<file path="config.mk">
export PLATFORM = asap7
export DESIGN_NAME = shift_ctrl
export DESIGN_NICKNAME = d
export VERILOG_FILES = /design/src/rtl/shift_ctrl.sv
export SDC_FILE = /design/constraint.sdc
export NUM_CORES = 1
export LEC_CHECK = 0
export BUFFER_PORTS_ARGS = -buffer_cell BUFx2_ASAP7_75t_R
export CORE_MARGIN = 1.5
export CORE_UTILIZATION = 45
export CORNER = BC
export DETAILED_ROUTE_END_ITERATION = 12
export PLACE_DENSITY = 0.72
export SYNTH_ARGS = -nofsm -noshare
export SYNTH_HDL_FRONTEND = slang
export SYNTH_SLANG_ARGS = --single-unit
</file>
<file path="constraint.sdc">
# times in ps, capacitances in fF
create_clock -name clk -period 160 [get_ports clk]
set_input_delay 24 -clock clk [delete_from_list [all_inputs] [get_ports clk]]
set_output_delay 24 -clock clk [all_outputs]
set_load 0.5 [all_outputs]
</file>
<file path="src/rtl/shift_ctrl.sv">
// rtl/shift_ctrl.sv - serial shift controller (SLL/SRL/SRA/V forms/LUI), one bit per cycle.
// Define SHIFT_CTRL_FAST_EN to replace the serial loop with a single-cycle barrel shift.
module shift_ctrl #(
    parameter int DATA_W = 32
) (
    input  logic              clk,
    input  logic              reset,
    input  logic              start,
    input  logic [2:0]        op,
    input  logic [DATA_W-1:0] operand,
    input  logic [4:0]        shamt_reg,
    input  logic [4:0]        shamt_imm,
    output logic [1:0]        shamt_src,
    output logic              busy,
    output logic              done,
    output logic              err,
    output logic [DATA_W-1:0] result
);

    typedef enum logic [1:0] {IDLE = 2'b00, SHIFT = 2'b01, DONE = 2'b10} state_t;
    typedef enum logic [1:0] {K_LEFT = 2'b00, K_SRL = 2'b01, K_SRA = 2'b10} kind_t;

    state_t            state, state_n;
    kind_t             kind, kind_n, op_kind;
    logic [4:0]        cnt, cnt_n, amt;
    logic [DATA_W-1:0] result_n;
    logic [1:0]        src_n, op_src;
    logic              ill, ill_n;

    function automatic logic [DATA_W-1:0] step(input kind_t k, input logic [DATA_W-1:0] v);
        case (k)
            K_SRL:   step = {1'b0, v[DATA_W-1:1]};
            K_SRA:   step = {v[DATA_W-1], v[DATA_W-1:1]};
            default: step = {v[DATA_W-2:0], 1'b0};
        endcase
    endfunction

`ifdef SHIFT_CTRL_FAST_EN
    function automatic logic [DATA_W-1:0] barrel(input kind_t k, input logic [DATA_W-1:0] v,
                                                 input logic [4:0] a);
        case (k)
            K_SRL:   barrel = v >> a;
            K_SRA:   barrel = $unsigned($signed(v) >>> a);
            default: barrel = v << a;
        endcase
    endfunction
`endif

    always_comb begin
        amt     = shamt_imm;
        op_kind = K_LEFT;
        op_src  = 2'b10;
        case (op)
            3'b001:  op_kind = K_SRL;
            3'b010:  op_kind = K_SRA;
            3'b011:  begin amt = shamt_reg; op_src = 2'b00; end
            3'b100:  begin amt = shamt_reg; op_src = 2'b00; op_kind = K_SRL; end
            3'b101:  begin amt = shamt_reg; op_src = 2'b00; op_kind = K_SRA; end
            3'b110:  begin amt = 5'd16;     op_src = 2'b01; end
            default: ;
        endcase
    end

    always_comb begin
        state_n  = state;
        cnt_n    = cnt;
        result_n = result;
        src_n    = shamt_src;
        kind_n   = kind;
        ill_n    = ill;
        case (state)
            IDLE: begin
                if (start) begin
                    src_n  = op_src;
                    kind_n = op_kind;
                    ill_n  = (op == 3'b111);
                    if (op == 3'b111) begin
                        // illegal op leaves result untouched
                        cnt_n   = 5'd0;
                        state_n = DONE;
                    end else begin
`ifdef SHIFT_CTRL_FAST_EN
                        result_n = barrel(op_kind, operand, amt);
                        cnt_n    = 5'd0;
                        state_n  = DONE;
`else
                        result_n = operand;
                        cnt_n    = amt;
                        state_n  = (amt == 5'd0) ? DONE : SHIFT;
`endif
                    end
                end
            end
            SHIFT: begin
                result_n = step(kind, result);
                cnt_n    = cnt - 5'd1;
                if (cnt == 5'd1) state_n = DONE;
            end
            DONE:    state_n = IDLE;
            default: state_n = IDLE;
        endcase
    end

    always_ff @(posedge clk or posedge reset) begin
        if (reset) begin
            state     <= IDLE;
            cnt       <= 5'd0;
            result    <= '0;
            shamt_src <= 2'b00;
            kind      <= K_LEFT;
            ill       <= 1'b0;
        end else begin
            state     <= state_n;
            cnt       <= cnt_n;
            result    <= result_n;
            shamt_src <= src_n;
            kind      <= kind_n;
            ill       <= ill_n;
        end
    end

    assign busy = (state != IDLE);
    assign done = (state == DONE);
    assign err  = done & ill;

endmodule

</file>
## Yosys cells after proc, flatten, opt, wreduce, memory -nomap -nowiden

Cells that the tools add are included.
Widths: inputs -> output; s select.

| operators by class | value |
|---|---|
| add/subtract/negate cells | 1 |
| muxes and demuxes | 15 |
| bitwise logic cells | 1 |
| equality and inequality tests | 16 |
| reductions and logical operators | 12 |

Operators by type and width:

| cell | count |
|---|---|
| $pmux 32 s2 | 2 |
| $mux 32 | 2 |
| $pmux 5 s2 | 2 |
| $eq 3x3->1 const B | 4 |
| $pmux 2 s2 | 3 |
| $mux 5 | 2 |
| $mux 2 | 4 |
| $ne 2x2->1 const B | 4 |
| $eq 3x2->1 const B | 2 |
| $reduce_and 2->1 | 3 |
| $eq 5x1->1 const B | 1 |
| $logic_not 5->1 | 1 |
| $sub 5x1->5 const B | 1 |
| $eq 2x1->1 const B | 2 |
| $eq 2x2->1 const B | 2 |
| $reduce_and 4->1 | 1 |
| $reduce_bool 2->1 | 2 |
| $reduce_or 2->1 | 2 |
| $eq 3x1->1 const B | 1 |
| $reduce_and 3->1 | 1 |
| $reduce_or 3->1 | 1 |
| $logic_not 2->1 | 1 |
| $and 1x1->1 | 1 |

| storage, ports and cells | value |
|---|---|
| bits of input ports | 48 |
| word-level logic and storage cells | 52 |
| register bits after elaboration | 44 |

## Depth between registers and ports, before layout

Gate-level depths: netlist of the first run.

| logic depth | value |
|---|---|
| depth after elaboration | 8 |
| depth in mapped cells | 7 |

## Worst setup path before layout of the first run

OpenSTA, ideal clock, no wires.

| timing path | value |
|---|---|
| kind | register -> register |
| from | reg state[0] |
| to | reg result[9] |
| buffers on the path | 1 |
| clock period less this slack | 186.9 ps |
| stages on the path, launching flop included | 7 |
| setup slack | -26.9 ps |
| setup time | 15.1 ps |
| arrival time | 171.8 ps |
| cells stage by stage | DFFASRHQNx1 INVx3 OA21x2 OA21x2 BUFx2 OA211x2 AOI21x1 |

| on the way | value |
|---|---|
| cells in the longest elaborated chain, start to end | 3 |
| elaborated cells between the ends (all ways) | 7 |

RTL lines:

| what | RTL line | source |
|---|---|---|
| start: declaration | 23 | `state_t state, state_n;` |
| start signal: assignment | 113 | `state <= state_n;` |
| $eq 2x1->1 or $logic_not 2->1 (tied branches) | 71 | `case (state)` |
| $reduce_bool 2->1 (no source line) or $ne 2x2->1 (tied branches) | - |  |
| $reduce_and 3->1 (no source line) | - |  |
| end signal: assignment | 115 | `result <= result_n;` |
| end: declaration | 17 | `output logic [DATA_W-1:0] result` |

Several ways; a longest one is shown, not always the timed one.
A chain may end at the register's enable or synchronous reset.

## Worst setup path after layout of the first run

| timing path | value |
|---|---|
| from | reg state[0] |
| to | reg result[18] |

Same word-level chain as after synthesis.

==> metrics list, run 1 <==
* Aggregate global routing overflow: 0
- The first detailed-routing pass took 4 iterations.
- Post-layout net count: 572
- The detailed router finished its first iteration with 111 violations.
- The wire-length estimate of the detail-placed layout is 818 um.
* Simple-gate share of the synthesized area: 21.0%
- For this design the ratio of total power to cell area is 63,300 nW/um^2.
- IR analysis of the VDD net gives a maximum drop of 0.0214 V.
- In this design, the largest share of critical-path delay is due to compound AO/OA/AOI/OAI gates.
- Post-Synthesis Cells: 359
- Max-cap check violation count: 0
- Routed vias: 3,808
- Area growth, synth to finish: 34.6%
- For this run, the total global-route usage over all layers was measured as 7.59%.
- No sink is reached through more buffers than the 2 on the longest clock path.
- The design draws 3860 uW.
* Effective utilization at floorplan: 46.6%
- The final-report hold violation count came to 0.
- Maximum level of the CTS H-tree: 2
* Slew margin rel.: 66.9%
* Number of vias per cell after detailed routing: 6.38
* Slowest stage cell on the critical path: DFFASRHQNx1
- The die covers 170 um^2.
* Chain of cells forming the critical path: INVx3 > OA21x2 > OA21x2 > BUFx6f > OA211x2 > AOI21x1
* Dominant register cell in the synthesized netlist: DFFASRHQNx1
- At the worst endpoint, the arrival time is 214 ps.
- For the final database, setup skew stands at 3.75 ps.
* Share of layout cells above drive strength 1: 47.6%
* Synth unique cells: 30
- For this block, the routed nets add up to 1040 um of wire.
- After synthesis the netlist holds a flip-flop and latch count of 44.
- Global-route wire length before repair: 1690 um
- The worst register-to-register path has a depth of 6.
- 85 I/O pins were placed.
- Counting buffers and inverters, the worst setup path is 6 cells deep.
- In this run the standard cell core region covers 97.1 um^2.
* Final routed DRC violation total: 0
* Worst Path Buf+Inv: 2
- Counting flops with an async set or reset pin after synthesis yields a share of 100%.
* Seq/Total Area, Yosys: 36.9%
* Root Driver: BUFx2
* Later-pin clock latency in the skew report: 41 ps
- After routing the design area is 60.9 um^2.
- Floorplan row count: 36
- Summing the areas of all compound-gate instances in the mapped netlist gives 31.8% of the synthesized area.
- The path class of the tightest hold or removal check is in2async.
- Prior to clock tree synthesis, the placed netlist has a worst setup slack of -18.7 ps.
- Largest stage delay on the critical path: 59 ps
- Kind of start point of the critical path: flop
- Of all nets on the critical path, the largest fanout is 9.
- Clock-pin slew was measured on the worst setup and hold paths at 31 ps.
* Post-layout instance count excluding filler cells: 597
* Cell type with the highest occurrence count on the critical path: OA21x2
- Counting I/O delays and the setup requirement, the final critical path takes 186 ps.
- In the finished design, the share of the clock period the worst path needs comes to 116%.
* Run status: finished, violations left
- In this run, placement finished with an instance count of 583.
- N_diodes: 0
- For this design, the sink count on the clock tree is 44.
* Via count of the first global-routing pass: 3,670
* Required time of the critical path: 188 ps
- For this run, the share of the core covered by cells in the final layout is 62.7%.
- Total of endpoints with negative setup slack in the final report: 41
- Largest net degree at the start of global routing: 45
- In this run the cell area of the synthesized design comes to 45.2 um^2.
- Yosys Warn Count: 1
- Of the total synthesized cell area, the portion taken by XOR and XNOR cells is 1.42%.
- STA classifies the critical path endpoint as a flop.
* Count of nets left with antenna violations after detail routing: 0
* Average wire per standard cell: 1.75 um
- The setup path with the least slack is of type reg2reg.
* Die outline height: 13.0 um
* Post-DP Area: 58.4 um^2
* Maximum frequency from static timing analysis: 5390 MHz
* Slack of the critical path: -25.5 ps
* Pleak: 0.0338 uW
- CTS buffer count: 5
- In this run the horizontal extent of the chip is 13.0 um.
- Setup repair after global routing missed its margin: yes
- CTS tree: built
* Pin slew with the least headroom to its limit: 106 ps
- The total count of max-transition violations in the final report was 0.
- Fraction of the mapped netlist area in adder cells: 0%
- Combinational family with the most area after synthesis: compound AO/OA/AOI/OAI gates
* Average instance area after synthesis: 0.126 um^2
* Filler instances: 581
- Number of buffers inserted by port buffering: 84
- Violated checks: negative setup slack
* Final estimated routing congestion in global placement: 0.528
[sequential cells by signal, indices dropped and copies added, names as in the netlist]
signal	cells
cnt	5
ill	1
kind	2
result	32
shamt_src	2
state	2
[final timing paths]
kind                              from          to  slack, ps
max                           state[0]  result[18]        -26
min                              reset  result[17]          6
max reg2reg                   state[0]  result[18]        -26
min reg2reg                 result[30]  result[30]         43
max in group asynchronous        reset    state[0]        123
min in group clk           operand[21]  result[21]          8
[power breakdown]
| group | internal, uW | switching (uW) |
|---|---|---|
| clock network | 96.5 | 139 |
| registers | 746 | 241 |
| logic | 1480 | 1150 |
| total | 2320 | 1530 |
[synth_stat cells, drive strengths merged, types with 2 or more instances]
| library cell | instances | area [um^2] |
|---|---|---|
| INV | 48 | 2.14 |
| AND2 | 46 | 4.08 |
| AO21 | 45 | 3.94 |
| DFFASRHQN | 44 | 16.7 |
| NAND2 | 35 | 3.06 |
| AOI21 | 31 | 3.62 |
| OA211 | 31 | 3.62 |
| BUF | 23 | 1.85 |
| AND3 | 10 | 0.875 |
| OA21 | 9 | 0.919 |
| NOR2 | 6 | 0.525 |
| AO32 | 5 | 0.583 |
| OR3 | 5 | 0.437 |
| AO222 | 4 | 0.700 |
| OAI21 | 3 | 0.350 |
| XNOR2 | 3 | 0.481 |
| AO221 | 2 | 0.292 |
| OR4 | 2 | 0.204 |
[area by class of cell]
type                       count  area [um^2]  area share [%]
multi-input combinational    243         25.2            41.4
sequential                    44         16.7            27.4
timing repair buffer         138         12.0            19.8
inverter                      48         2.16            3.55
tap                           72         2.10            3.45
tie                           44         1.92            3.16
clock buffer                   7        0.671            1.10
clock inverter                 1       0.0729           0.120
[worst reg2reg max path, stage delays in order, from the launching register on]
cell         delay, ps
DFFASRHQNx1         59
INVx3               13
OA21x2              21
OA21x2              22
BUFx6f              20
OA211x2             29
AOI21x1              9
[timing repair]
item	CTS	global route
pin swaps	10	6
gates cloned	2	0
resized for setup	24	3
setup endpoints to repair	40	43
hold buffers	0	0
setup buffers	5	0
[cells in the final DEF, fill, tap and decap left out, drive strengths merged]
cell and instances:
AOI21 31, AO32 5, BUF 145, AO222 4, OAI22 1, OR3 5
OR4 2, AND2 46, TIEHI 44, OA211 31, AO221 2, INV 49
DFFASRHQN 44, OAI21 3, XOR2 1, AND5 1, OA21 9, AND4 1
NOR2 6, OR2 1, XNOR2 3, AOI221 1, NAND2 35, AO21 45
AND3 10
[metal layers]
layer / GRT usage (%) / routed length (um) / vias to the layer above
M1: - / - / 1506
M4: 1.86 / 84 / 53
M3: 14.8 / 500 / 204
M5: 2.79 / 56 / 0
M2: 17.7 / 403 / 2045
M6: 0 / 0 / 0
M7: 0 / 0 / -
[stage by stage]
| step | hold WS (ps) | setup TNS, ps |
|---|---|---|
| 6_report | 5.83 | -807 |
| 4_1_cts | 7.55 | -732 |
| 5_1_grt | 5.87 | -1007 |
| 2_1_floorplan | 28.5 | -770 |
| 3_5_place_dp | 41.8 | -587 |
| 3_3_place_gp | 41.4 | -542 |
[kinds of logic (layout without fill, tap and decap cells)]
family	Yosys count	in the layout
AO/OA/AOI/OAI	132	132
XOR/XNOR	4	4
buffers and inverters	71	194
flip-flops	44	44
other	1	44
AND/OR/NAND/NOR	107	107
No activity file was read; power rests on OpenSTA's default activity.
==> inputs of run 2 (changes only) <==
--- a/config.mk
+++ b/config.mk
@@ -10,7 +10,8 @@
 export CORE_UTILIZATION = 45
 export CORNER = BC
 export DETAILED_ROUTE_END_ITERATION = 12
-export PLACE_DENSITY = 0.72
+export HOLD_SLACK_MARGIN = 10.0
+export PLACE_DENSITY = 0.71
 export SYNTH_ARGS = -nofsm -noshare
 export SYNTH_HDL_FRONTEND = slang
 export SYNTH_SLANG_ARGS = --single-unit
==> run 2 against run 1 <==
Global-route usage up 0.062 points. Design area up 1.9%. The flow still finishes with violations (negative setup slack). Register-to-register slack better by 7 ps.
==> metrics list, run 2 (same netlist as run 1, synthesis figures left out) <==
* Root Driver: BUFx2
* Hold path startpoint: operand[30]
- At the worst endpoint, the arrival time is 208 ps.
- Required time of the critical path: 189 ps
- The worst path in the final design needs a cycle of 178 ps, including I/O delays and setup.
- Clock-pin slew was measured on the worst setup and hold paths at 29 ps.
- Dividing the detail-routed wire length by the instance count gives 1.69 um.
* N_diodes: 0
* Start-to-end type of the worst setup path: reg2reg
- For this configuration, the core starts out at a cell density of 46.6%.
* Routed vias: 3,947
- Total of endpoints with negative setup slack in the final report: 42
* Global-route wire length before repair: 1710 um
- Crit path from: kind[0]
- Cells fill 63.8% of the core in the end.
- Maximum frequency from static timing analysis: 5610 MHz
- Commonest cells after routing, fill and taps aside: BUFx2, INVx1, AO21x1
* Post-layout instance count excluding filler cells: 623
- For this design, the sink count on the clock tree is 44.
- Share of layout cells above drive strength 1: 49.5%
- After layout, the worst path uses 111% of the clock period.
- Register with the most flip-flops: result
- The path class of the tightest hold or removal check is in2reg.
- The via count of the first global-routing pass was 3,788.
* Worst IR drop on VDD: 0.0183 V
- The clock passes through at most 2 buffers.
- Pin slew with the least headroom to its limit: 61.4 ps
- Pleak: 0.0338 uW
- After layout, the design draws a total of 3780 uW.
- M3 wire len: 515 um
- I/O pin count: 85
* Maximum clock skew at final layout: 4.39 ps
* Later-pin clock latency in the skew report: 41 ps
- Run status: finished, violations left
- In this run the vertical extent of the chip is 13.0 um.
- Leaving out fill and tap cells, the most frequent cell in the layout is BUFx2.
* Number of stages on the worst hold path: 4
- The count of buffers added on input and output ports is 84.
- The final layout contains routed wiring with a total length of 1050 um.
* Final max-slew violation count: 0
- Violated checks: negative setup slack
- The final-report hold violation count came to 0.
- After floorplanning, the core was sized to cover 97.1 um^2.
- The detail route stage leaves a number of antenna-violating nets equal to 0.
* Reg2reg path depth: 6
* First-pass DRT Iterations: 4
- Summed over all layers, the global routing overflow is 0.
- Setup slack on the worst reg-to-reg path comes out at -18 ps.
- In this run the core area contains 36 standard-cell rows.
* Destination of the worst hold path: result[30]
- CTS built an H-tree with a depth of 2.
* Critical path peak fanout: 15
- Post-layout net count: 598
- Measured against its own limit, the worst slew margin works out to 80.8%.
- Post-DP HPWL: 808 um
- Kind of start point of the critical path: flop
- In the global route stage, overall resource usage came out at 7.66%.
* Number of vias per cell after detailed routing: 6.34
* R2R Path Start: kind[0]
* M4 Routed Length: 90 um
- Timing analysis after detailed placement gives a worst setup slack of -17.0 ps.
- In the post-route analysis, the smallest setup slack over all paths is -18.2 ps.
- In the routed design, unresolved DRC markers number 0.
- Setup total negative slack on the finished layout was measured at -593 ps.
- STA classifies the critical path endpoint as a flop.
- The area growth from synthesis to layout is 37.1%.
- Largest net degree at the start of global routing: 45
- Power density of the placed cells: 61,000 nW/um^2
- Setup repair after global routing could not meet its margin everywhere.
- Biggest registers after layout: result (32), cnt (5)
* CTS tree: built
- Filler instances: 574
- Max-cap check violation count: 0
* Initial drt markers: 124
- In the final routing, the length of wire on M2 measures 387 um.
- Die area: 170 um^2
* Die Width: 13.0 um
- Max reg flops: 32
- The endpoint identified for the worst register-to-register timing path is result[13].
- Placed Cells incl. Taps: 578
* Final estimated routing congestion in global placement: 0.524
* CTS buffer count: 5
run 2: cell count changes in the layout (fill, tap and decap cells not counted), sizes merged:
cell  delta
BUF     +26
run 2: layout make-up:
cell class	instances	area, um^2	area share [%]
multi-input combinational	243	24.9	40.2
clock inverter	1	0.0875	0.141
timing repair buffer	164	13.5	21.8
sequential	44	16.7	26.9
clock buffer	7	0.612	0.988
tap	72	2.10	3.39
tie	44	1.92	3.10
inverter	48	2.14	3.46
run 2: report_power, final:
group          switching [uW]  total, uW  internal (uW)
combinational            1130       2560           1440
sequential                252        997            745
clock                     140        223           82.8
total                    1520       3780           2270
run 2: metal layers:
| metal | vias up | GRT usage, % | part of all wire, % |
|---|---|---|---|
| M1 | 1558 | - | - |
| M2 | 2111 | 16.6 | 37 |
| M3 | 219 | 15.7 | 49 |
| M4 | 59 | 2.14 | 8.6 |
| M5 | 0 | 2.87 | 5.6 |
| M6 | 0 | 0 | 0 |
| M7 | - | 0 | 0 |
run 2: per-stage QoR:
| stage | hold slack (ps) | area, um^2 |
|---|---|---|
| finish | 11.1 | 62.0 |
| detailed placement | 42.9 | 58.0 |
| global placement | 43.0 | 58.0 |
| floorplan | 28.5 | 47.4 |
| global route | 10.1 | 62.0 |
| CTS | 10.3 | 61.5 |
run 2: critical path, cell delays in order, from the launching register on:
cell         delay (ps)
DFFASRHQNx1          54
XOR2x2               29
BUFx6f               18
AND2x2               17
AO21x1               15
OA211x2              23
AOI21x1               9
run 2: worst max-delay path by stage:
stage	slack, ps	end	cells past startpoint
after floorplan	-24	result[8]	6
after global placement	-15	state[1]	6
final	-18	result[13]	6
after detailed placement	-17	state[1]	6
after global routing	-24	result[20]	6
after CTS	-17	result[19]	6
run 2: what timing repair did:
action | CTS | global route
pin swaps | 5 | 3
hold buffers | 31 | 1
setup buffers | 4 | 1
setup endpoints to repair | 40 | 41
hold endpoints to repair | 73 | 1
gates cloned | 0 | 0
resized for setup | 6 | 4
==> inputs of run 3 (changes only) <==
--- a/config.mk
+++ b/config.mk
@@ -5,13 +5,15 @@
 export SDC_FILE = /design/constraint.sdc
 export NUM_CORES = 1
 export LEC_CHECK = 0
+export ABC_AREA = 1
 export BUFFER_PORTS_ARGS = -buffer_cell BUFx2_ASAP7_75t_R
 export CORE_MARGIN = 1.5
 export CORE_UTILIZATION = 45
 export CORNER = BC
 export DETAILED_ROUTE_END_ITERATION = 12
+export GPL_TIMING_DRIVEN = 1
 export HOLD_SLACK_MARGIN = 10.0
-export PLACE_DENSITY = 0.71
+export PLACE_DENSITY = 0.72
 export SYNTH_ARGS = -nofsm -noshare
 export SYNTH_HDL_FRONTEND = slang
 export SYNTH_SLANG_ARGS = --single-unit
==> run 3 against run 2 <==
The run still ends with negative setup slack unresolved. Wire length is 3.1% higher. Sequential share of layout area decreased by 1.0 points. Clock power barely moved. Sequential power barely moved. Synthesized area down 2.5%.
==> metrics list, run 3 <==
- Violated checks: negative setup slack
- Largest stage delay on the critical path: 46 ps
* Worst Path Buf+Inv: 3
* Maximum frequency from static timing analysis: 5620 MHz
- Slack of the critical path: -18.1 ps
* Power density of the placed cells: 58,600 nW/um^2
- Aggregate global routing overflow: 0
- The first global-routing pass estimated 1770 um of wire.
* Multi-input gate area: 22.9 um^2
- The count of buffers added on input and output ports is 84.
- Number of vias per cell after detailed routing: 6.14
- Global Route M3 Usage: 16.5%
- Later-pin clock latency in the skew report: 41 ps
- Average instance area after synthesis: 0.130 um^2
- Combined global-route utilization of all metal layers: 7.88%
* Max reg flops: 32
* First-pass DRT Iterations: 3
- For this run, the number of Yosys warnings is 1.
* Chain of cells forming the critical path: BUFx3 > BUFx6f > NAND2x1 > NAND2x2 > BUFx6f > AOI21x1 > AOI22x1
- Final routed DRC violation total: 0
- IR analysis of the VDD net gives a maximum drop of 0.0190 V.
- Clock-pin slew was measured on the worst setup and hold paths at 29 ps.
* Post-DP HPWL: 801 um
- The repair_antennas step left the layout with diodes totalling 0.
* Area fraction of the dominant cell type after synthesis: 37.8%
- Initial drt markers: 67
- The worst hold path belongs to the class in2reg.
* Floorplan row count: 36
- Final estimated routing congestion in global placement: 0.513
- The routed layout has 3,984 vias.
- Critical path peak fanout: 16
* Start-to-end type of the worst setup path: reg2reg
- At the end of the flow the core is filled with cells to 67.0%.
- During I/O placement, the number of pins put on the boundary was 85.
- Commonest cells in the netlist: AO21x1, INVx1, DFFASRHQNx1
- After filler insertion, the fill cell instance count of the layout stands at 535.
* Flip-flop and latch count after synthesis: 44
- The number of different library cells used by synthesis comes to 29.
- Netlist area before placement: 44.1 um^2
- Of all flip-flops after synthesis, the portion carrying an async set or reset was 100%.
- In the layout the commonest cells are BUFx2, AO21x1, INVx1.
- Kind of start point of the critical path: flop
- TritonCTS built the clock tree.
- The tree built by TritonCTS fans out to 44 sinks.
- The slowest stage of the critical path belongs to the cell DFFASRHQNx1.
- Yosys top cell by area: DFFASRHQNx1
- Among all flip-flop cells after synthesis, the most frequent one is DFFASRHQNx1.
- Leading post-synthesis cells by cell area: DFFASRHQNx1, AO21x1, AOI22x1
- The cell that appears most often on the critical path is BUFx6f.
- From bottom edge to top edge, the die measures 12.9 um.
- M2 usage: 17.6%
- In this run the deepest clock path goes through 2 buffers.
- Sequential cells were found to cover 37.8% of the synthesized design area.
- Effective utilization at floorplan: 45.9%
- The floorplan step defined a core boundary enclosing 96.1 um^2.
- Root Driver: BUFx2
- Once detail routing completed, the nets flagged for antenna violations numbered 0.
* Arr. time, crit path: 205 ps
* Final cycle utilization of the critical path: 111%
- For the pin with the worst max-slew slack, the measured transition is 115 ps.
- Counting the buffers created by CTS gives 5.
- Maximum level of the CTS H-tree: 2
* Global Route M4 Usage: 2.13%
- Die area: 166 um^2
* Post-Synthesis Cells: 339
* Worst hold-check slack: 10.7 ps
- The tool flagged a number of max-cap violations equal to 0.
- Registers take 16.7 um^2.
- The total count of max-transition violations in the final report came to 0.
* Post-Route Setup TNS: -554 ps
- Total routed wirelength: 1090 um
- Compared with the post-synthesis result, the final layout area differs by 46.0%.
- The final-report hold violation count came to 0.
* Maximum clock skew at final layout: 3.64 ps
- Required time of the critical path: 187 ps
* Post-layout instance count excluding filler cells: 649
- Most congested layer reported by global routing: M2
- After detailed routing, the average wire length per cell comes to 1.67 um.
- The die is 12.9 um wide.
* Pleak: 0.0318 uW
- AO21x1 is the most common cell in the netlist.
* Via count of the first global-routing pass: 3,871
- Setup violations remaining at the end of the flow were counted as 41.
* Setup repair after global routing missed its margin: yes
* Placed Cells incl. Taps: 567
- Biggest registers after layout: result (32), cnt (5)
- Share of layout cells above drive strength 1: 42.1%
* Most frequent standard cell in the layout excluding fill and tap cells: BUFx2
* Minimum clock period after layout: 178 ps
- Post-layout net count: 625
- Cell family contributing the most delay on the critical path: buffers and inverters
* Slew margin rel.: 64.0%
* Register with the most flip-flops: result
- The flow ran to the end, but the final reports show violations.
- Largest net degree at the start of global routing: 45
* Endpoint class of the critical path: flop
run 3: changes by cell type after synthesis, sizes merged, moves of 3 or more:
cell / previous run / this run
AND2: 46 / 3
AND3: 10 / 6
AO21: 45 / 75
AO222: 4 / 0
AO32: 5 / 0
AOI22: 0 / 32
INV: 48 / 60
NAND2: 35 / 14
NOR2: 6 / 22
OA21: 9 / 6
OA211: 31 / 1
OAI21: 3 / 12
OR3: 5 / 0
run 3: layout make-up:
| cell class | instances | share of cell area [%] |
|---|---|---|
| repair buffers | 210 | 26.9 |
| inverters | 60 | 4.37 |
| clock buffers | 7 | 1.04 |
| well taps | 72 | 3.26 |
| flip-flops and latches | 44 | 25.9 |
| tie cells | 44 | 2.99 |
| multi-input cells | 212 | 35.6 |
run 3: path summary, 6_finish.rpt:
check	start	end	slack, ps	cells past startpoint
worst min-delay path	operand[31]	result[31]	11	3
min in group asynchronous	reset	result[10]	16	4
max in group asynchronous	reset	result[31]	108	4
worst max register to register	state[0]	result[2]	-18	7
worst min register to register	result[30]	result[30]	43	1
worst max-delay path	state[0]	result[2]	-18	7
run 3: worst min-delay path: stages:
cell and delay, ps:
BUFx2 11, AO22x1 14, OA21x2 16
run 3: power by group:
group	internal [uW]	total, uW	switching [uW]
Sequential	746	1010	260
Clock	92.8	225	132
Combinational	1280	2540	1260
Total	2120	3770	1650
run 3: layer usage:
metal | vias to the layer above | wire length [um]
M7 | - | 0
M6 | 0 | 0
M5 | 0 | 36
M4 | 47 | 108
M3 | 237 | 539
M2 | 2129 | 400
M1 | 1571 | -
run 3: what timing repair did:
item	CTS	global route
endpoints found under the hold margin	31	6
pin swaps	7	8
gates cloned	3	2
setup buffers	9	1
hold buffers	61	1
endpoints found under the setup margin	44	46
resized for setup	23	5
run 3: logic make-up after synthesis:
| kind of cell | synth area share [%] |
|---|---|
| AO/OA/AOI/OAI | 40.0 |
| XOR/XNOR | 0.727 |
| buffers and inverters | 10.8 |
| flip-flops | 37.8 |
| other | 0.0992 |
| AND/OR/NAND/NOR | 10.5 |
run 3: metrics by stage:
stage	instance area (um^2)	total power [uW]	setup WS, ps
2_1_floorplan	46.2	2730	-25.9
3_3_place_gp	57.4	3320	-7.46
3_5_place_dp	57.4	3350	-11.2
4_1_cts	64.1	3750	-15.4
5_1_grt	64.4	3920	-23.3
6_report	64.4	3770	-18.1
